==> config.mk <==
export PLATFORM = asap7
export DESIGN_NAME = ram4k_req_ctrl
export DESIGN_NICKNAME = d
export VERILOG_FILES = /design/src/rtl/ram4k_req_ctrl.sv
export SDC_FILE = /design/constraint.sdc
export NUM_CORES = 1
export LEC_CHECK = 0
export ABC_CLOCK_PERIOD_IN_PS = 220
export BUFFER_PORTS_ARGS = -buffer_cell BUFx2_ASAP7_75t_R
export CAP_MARGIN = 10
export CORE_MARGIN = 1.5
export CORE_UTILIZATION = 37
export CORNER = BC
export CTS_CLUSTER_SIZE = 28
export DETAILED_ROUTE_END_ITERATION = 8
export GPL_TIMING_DRIVEN = 0
export MAX_ROUTING_LAYER = M5
export SLEW_MARGIN = 25
export SYNTH_ARGS = -nofsm -noshare
export SYNTH_HDL_FRONTEND = slang
export SYNTH_SLANG_ARGS = --single-unit
export TNS_END_PERCENT = 50
==> constraint.sdc <==
# times in ps, capacitances in fF
create_clock -name clk -period 220 [get_ports clk]
set_input_delay 0 -clock clk [delete_from_list [all_inputs] [get_ports clk]]
set_output_delay 0 -clock clk [all_outputs]
set_load 0.5 [all_outputs]
==> src/rtl/ram4k_req_ctrl.sv <==
// Request/response front end for the 4K x 16 RAM: sequences read, write and block-fill
// commands onto the RAM pins and returns read data on a held response channel.
module ram4k_req_ctrl #(
  parameter int unsigned ADDR_W = 12,
  parameter int unsigned DATA_W = 16
) (
  input  logic              clk,
  input  logic              rst_n,
  input  logic              req_valid,
  output logic              req_ready,
  input  logic [1:0]        req_op,
  input  logic [ADDR_W-1:0] req_addr,
  input  logic [DATA_W-1:0] req_wdata,
  input  logic [ADDR_W-1:0] req_len,
  output logic              rsp_valid,
  input  logic              rsp_ready,
  output logic [DATA_W-1:0] rsp_data,
  output logic              busy,
  output logic [DATA_W-1:0] ram_value,
  output logic              ram_load,
  output logic [ADDR_W-1:0] ram_address,
  input  logic [DATA_W-1:0] ram_out
);

  typedef enum logic [2:0] {
    StIdle,
    StWrite,
    StRead,
    StResp,
    StFill
  } state_e;

  localparam logic [1:0] OpRead  = 2'd0;
  localparam logic [1:0] OpWrite = 2'd1;
  localparam logic [1:0] OpFill  = 2'd2;

  state_e              r_state;
  logic [ADDR_W-1:0]   r_cnt;
  logic [DATA_W-1:0]   r_ram_value;
  logic                r_ram_load;
  logic [ADDR_W-1:0]   r_ram_address;
  logic                r_rsp_valid;
  logic [DATA_W-1:0]   r_rsp_data;
  logic                w_idle;

  assign w_idle      = (r_state == StIdle);
  assign req_ready   = w_idle;
  assign busy        = ~w_idle;
  assign ram_value   = r_ram_value;
  assign ram_load    = r_ram_load;
  assign ram_address = r_ram_address;
  assign rsp_valid   = r_rsp_valid;
  assign rsp_data    = r_rsp_data;

  always_ff @(posedge clk or negedge rst_n) begin
    if (!rst_n) begin
      r_state       <= StIdle;
      r_cnt         <= '0;
      r_ram_value   <= '0;
      r_ram_load    <= 1'b0;
      r_ram_address <= '0;
      r_rsp_valid   <= 1'b0;
      r_rsp_data    <= '0;
    end else begin
      case (r_state)
        StIdle: begin
          // Reserved op is consumed here with no side effects.
          if (req_valid) begin
            case (req_op)
              OpRead: begin
                r_ram_address <= req_addr;
                r_state       <= StRead;
              end
              OpWrite: begin
                r_ram_address <= req_addr;
                r_ram_value   <= req_wdata;
                r_ram_load    <= 1'b1;
                r_state       <= StWrite;
              end
              OpFill: begin
                r_ram_address <= req_addr;
                r_ram_value   <= req_wdata;
                r_ram_load    <= 1'b1;
                r_cnt         <= req_len;
                r_state       <= StFill;
              end
              default: ;
            endcase
          end
        end
        StWrite: begin
          r_ram_load <= 1'b0;
          r_state    <= StIdle;
        end
        StRead: begin
          r_rsp_data  <= ram_out;
          r_rsp_valid <= 1'b1;
          r_state     <= StResp;
        end
        StResp: begin
          if (rsp_ready) begin
            r_rsp_valid <= 1'b0;
            r_state     <= StIdle;
          end
        end
        StFill: begin
          // Address wraps naturally at 2**ADDR_W.
          if (r_cnt != '0) begin
            r_ram_address <= r_ram_address + ADDR_W'(1);
            r_cnt         <= r_cnt - ADDR_W'(1);
          end else begin
            r_ram_load <= 1'b0;
            r_state    <= StIdle;
          end
        end
        default: r_state <= StIdle;
      endcase
    end
  end

endmodule
# --- After elaboration in Yosys (flattened, before gate mapping) ---
# Index checks and enable logic that the tools add are counted.
word_totals:
  ff_bits: 61
  wordCells: 57
classes:
  addsub: 2
  eq_ne: 14
  muxes: 19
  bitwise_logic: 1
  n_reduce_logical: 14
ops:
  columns: ["op", "count"]
  rows:
  - ["$mux 12", 6]
  - ["$pmux 12 s2", 2]
  - ["$reduce_and 4->1", 4]
  - ["$add 12x1->12 const B", 1]
  - ["$ne 2x2->1 const B", 6]
  - ["$pmux 3 s4", 1]
  - ["$reduce_bool 12->1", 1]
  - ["$sub 12x1->12 const B", 1]
  - ["$mux 3", 3]
  - ["$pmux 3 s3", 1]
  - ["$eq 3x2->1 const B", 2]
  - ["$mux 1", 4]
  - ["$ne 4x1->1 const B", 1]
  - ["$reduce_bool 2->1", 2]
  - ["$eq 3x1->1 const B", 1]
  - ["$eq 3x3->1 const B", 1]
  - ["$logic_not 3->1", 1]
  - ["$pmux 1 s3", 1]
  - ["$reduce_and 3->1", 1]
  - ["$reduce_bool 3->1", 1]
  - ["$reduce_or 3->1", 1]
  - ["$eq 2x1->1 const B", 1]
  - ["$eq 2x2->1 const B", 1]
  - ["$logic_not 2->1", 1]
  - ["5 further kinds", 5]

# --- Logic depth before layout (Yosys ltp) ---
logic_depth:
  depth_word: 5
  ltp_mapped: 9
  ltp_nobuf: 5

# --- Worst setup path after synthesis ---
# OpenSTA, ideal clock, no wires.
synth_timing:
  path_type: "register to register"
  start: "reg r_cnt[0]"
  end: "reg r_cnt[10]"
  setup_time_ps: 14.6
  t_arrival_ps: 191.3
  setup_slack_ps: 14.1
  path_stages_with_launch: 10
  path_buffers: 4
  synth_period_minus_slack_ps: 205.9
  cell_sequence: "DFFASRHQNx1 BUFx6f AND3x4 AND4x1 BUFx6f AOI211x1 BUFx6f BUFx12f AOI21x1 AO21x2"
synth_between:
  elab_chain_len: 3
  word_cells_on_any_way: 6
synth_lines:
  columns: ["element", "line", "text"]
  rows:
  - ["start: declaration", "38", "logic [ADDR_W-1:0] r_cnt;"]
  - ["start signal: assignment", "84", "r_cnt <= req_len;"]
  - ["start signal: assignment", "110", "r_cnt <= r_cnt - ADDR_W'(1);"]
  - ["$sub 12x1->12 or $reduce_bool 12->1 (tied branches)", "110, 108", null]
  - ["$mux 12 or $ne 2x2->1 (tied branches)", null, null]
  - ["$pmux 12 s2 or $reduce_and 4->1 (tied branches)", null, null]
# Parallel ways exist; a longest one is shown, timed or not. The select of a mux whose other input is x is not followed.
# A chain may end at the register's enable or synchronous reset.

# --- Worst setup path after layout ---
# Ends and elaborated chain as after synthesis.

==> impl_table.tex <==
\begin{tabular}{lr}
\hline
Metric & Value \\
\hline
\multicolumn{2}{l}{\textbf{Route}} \\
Routed wire per std cell & 1.63 um \\
Post-detailed-route count of antenna-violating nets & 0 \\
Vias post-DR & 4,626 \\
Detailed-routing iteration count for the pre-antenna-repair pass & 3 \\
Iter 0 DRT Violations & 82 \\
Ratio of routed vias to standard cells & 5.86 \\
Total Routed Length & 1.29 mm \\
Residual DRC count & 0 \\
\multicolumn{2}{l}{\textbf{Setup path}} \\
Worst path arrival time & 245 ps \\
Register-to-Register Path Depth & 9 \\
Critical path type & reg2reg \\
Data required time of the critical path & 252 ps \\
Sort of element at the start of the critical path & flop \\
Critical Path Sink Type & flop \\
Reg-to-Reg Start & r\_cnt[0] \\
Maximum fanout count along the critical path & 10 \\
Worst Setup SP & r\_cnt[0] \\
\multicolumn{2}{l}{\textbf{Clock network}} \\
Worst-skew pair later-pin latency & 46 ps \\
CTS Root Buffer Type & BUFx4 \\
Clock Pin Slew Worst Setup and Hold Paths & 16 ps \\
Clock tree buffer depth & 2 \\
Sinks on Clock Net & 61 \\
Clock buffer count from CTS & 9 \\
H-tree depth & 3 \\
Clock tree from TritonCTS & built \\
\multicolumn{2}{l}{\textbf{Cells and area}} \\
Signed area change from the synthesized netlist to the final layout & 56.8\% \\
Most frequent cells in the layout & BUFx2 (279), AO21x1 (63), DFFASRHQNx1 (61), TIEHIx1 (61), INVx1 (58) \\
Filler cell count & 716 \\
Final antenna diode count & 0 \\
Final-stage net count & 762 \\
Most frequent standard cell in the layout excluding fill and tap cells & BUFx2 \\
Share of layout cells above drive strength 1 & 0.516 \\
Fin area & 76.9 um\^{}2 \\
\multicolumn{2}{l}{\textbf{Synth}} \\
Post-synthesis async set-or-reset flop share & 1.00 \\
Number of warnings issued by yosys & 1 \\
Avg Synthesized Cell Area & 0.140 um\^{}2 \\
Most frequently used flop master after synthesis & DFFASRHQNx1 \\
Unique cell type count in the Yosys netlist & 37 \\
Synthesized area & 49.0 um\^{}2 \\
Number of instances in the synthesized netlist & 349 \\
Number of register bits inferred by synthesis & 61 \\
Share of the yosys chip area belonging to registers & 0.472 \\
\multicolumn{2}{l}{\textbf{STA}} \\
Transition time at the pin with the least slew margin & 205 ps \\
Unrepaired setup endpoints after global routing & no \\
Final worst slack & 7.13 ps \\
Fmax & 4700 MHz \\
Count of final max-slew check failures & 0 \\
Accumulated negative setup slack & 0 ps \\
Time the worst path needs with I/O delays and setup & 213 ps \\
Setup violators final & 0 \\
Worst clock skew on the final layout & 2.57 ps \\
Remaining max-slew budget at the tightest pin & 0.360 \\
Final-report hold violation count & 0 \\
Portion of the clock cycle consumed by the worst path in the final layout & 0.968 \\
\multicolumn{2}{l}{\textbf{Floorplan}} \\
Width of the die & 14.5 um \\
Placeable core region & 130 um\^{}2 \\
Height of the die & 14.5 um \\
Total I/O pin count & 110 \\
Total number of placement rows & 42 \\
Effective utilization at floorplan & 0.378 \\
Full die area & 211 um\^{}2 \\
\multicolumn{2}{l}{\textbf{Run status}} \\
Result of the run & completed \\
\multicolumn{2}{l}{\textbf{Worst hold path}} \\
HP Start & req\_addr[5] \\
Type of the worst min-delay path & in2reg \\
Hold Crit Depth & 5 \\
\multicolumn{2}{l}{\textbf{Flow run}} \\
Max-capacitance violation count & 0 \\
\multicolumn{2}{l}{\textbf{Placement}} \\
Minimum setup slack after placement & 4.82 ps \\
Detailed placer's ending HPWL & 868 um \\
Port Buffer Count & 109 \\
Placer Congestion & 0.575 \\
Cell area after placement & 62.0 um\^{}2 \\
\multicolumn{2}{l}{\textbf{Pwr}} \\
Peak supply drop & 8780 uV \\
Static leakage power & 37.5 nW \\
Areal power density over the cells & 35,300 nW/um\^{}2 \\
\multicolumn{2}{l}{\textbf{GRT}} \\
GRT overflow & 0 \\
Global-route wire length before repair & 2.04 mm \\
Number of global-route vias before repair & 4,283 \\
Maximum number of pins on one net before global-route repair & 62 \\
Global Route Usage Sum & 0.0973 \\
\hline
\end{tabular}
critical path, cell delays in order, from the launching register on:
cell         delay [ps]
DFFASRHQNx1          43
BUFx6f               15
AND3x4               21
AND4x1               25
BUFx6f               16
AOI211x1             15
BUFx6f               20
BUFx12f              17
AOI21x1               8
AO21x2               14
state kept, by name, summed over array words and instances (netlist names):
| name | cells |
|---|---|
| r_cnt | 12 |
| r_state | 3 |
| ram_address | 12 |
| ram_load | 1 |
| ram_value | 16 |
| rsp_data | 16 |
| rsp_valid | 1 |
layout make-up:
cell class / instances / area (um^2) / area share
buffer: 21 / 2.32 / 0.0302
clock buffer: 15 / 2.10 / 0.0273
clock inverter: 1 / 0.0729 / 0.000949
inverter: 59 / 2.60 / 0.0338
multi-input combinational: 207 / 21.0 / 0.273
sequential: 61 / 23.1 / 0.301
tap: 84 / 2.45 / 0.0319
tie: 61 / 2.67 / 0.0347
timing repair buffer: 280 / 20.6 / 0.268
logic make-up (layout without fill, tap and decap cells):
family,after synthesis,after routing,synth area share
buffers and inverters,80,376,0.0999
other,1,61,0.000892
xor gates and xnor gates,1,1,0.00327
AOI/OAI and AO/OA,123,123,0.264
and+or+nand+nor,83,83,0.160
DFF,61,61,0.472
worst paths after layout:
| check | to | slack, ps |
|---|---|---|
| worst max-delay path | r_cnt[10] | 7 |
| worst min-delay path | ram_address[5] | 2 |
| worst max register to register | r_cnt[10] | 7 |
| worst min register to register | ram_load | 39 |
| max in group asynchronous | r_cnt[3] | 175 |
| min in group asynchronous | ram_value[10] | 6 |
per-layer routing:
metal | wire, um | global-route usage
M7 | 0 | -
M6 | 0 | -
M5 | 56 | 0.0288
M4 | 104 | 0.0197
M3 | 608 | 0.145
M2 | 516 | 0.172
synthesized netlist by cell type, drive strengths merged, types with 7 or more instances:
master     count  area [um^2]
AO21          69         6.12
DFFASRHQN     61         23.1
INV           59         2.60
AND3          24         2.22
AND2          23         2.01
BUF           21         2.30
AO22          12         1.62
AOI21         10         1.17
OAI21         10         1.17
NOR2           9        0.787
AND4           7        0.744
power breakdown:
part	switching [mW]	internal, mW
clock	0.154	0.247
combinational	0.676	0.789
sequential	0.142	0.708
total	0.972	1.74
through the flow:
step	std cells	util	hold slack [ps]	power, mW
after floorplan	409	-	-16.9	1.83
after global placement	602	0.478	17.8	2.16
after detailed placement	602	0.478	18.2	2.17
after CTS	742	0.564	-21.4	2.66
after global routing	789	0.592	0.000618	2.83
final	789	0.592	1.53	2.72
repair_timing:
item,4_1_cts,5_1_grt
hold buffers,124,36
setup buffers,0,11
setup endpoints to repair,0,5
endpoints found under the hold margin,65,23
gates resized for setup,0,1
Note: power is estimated with default switching activity, not from simulation.
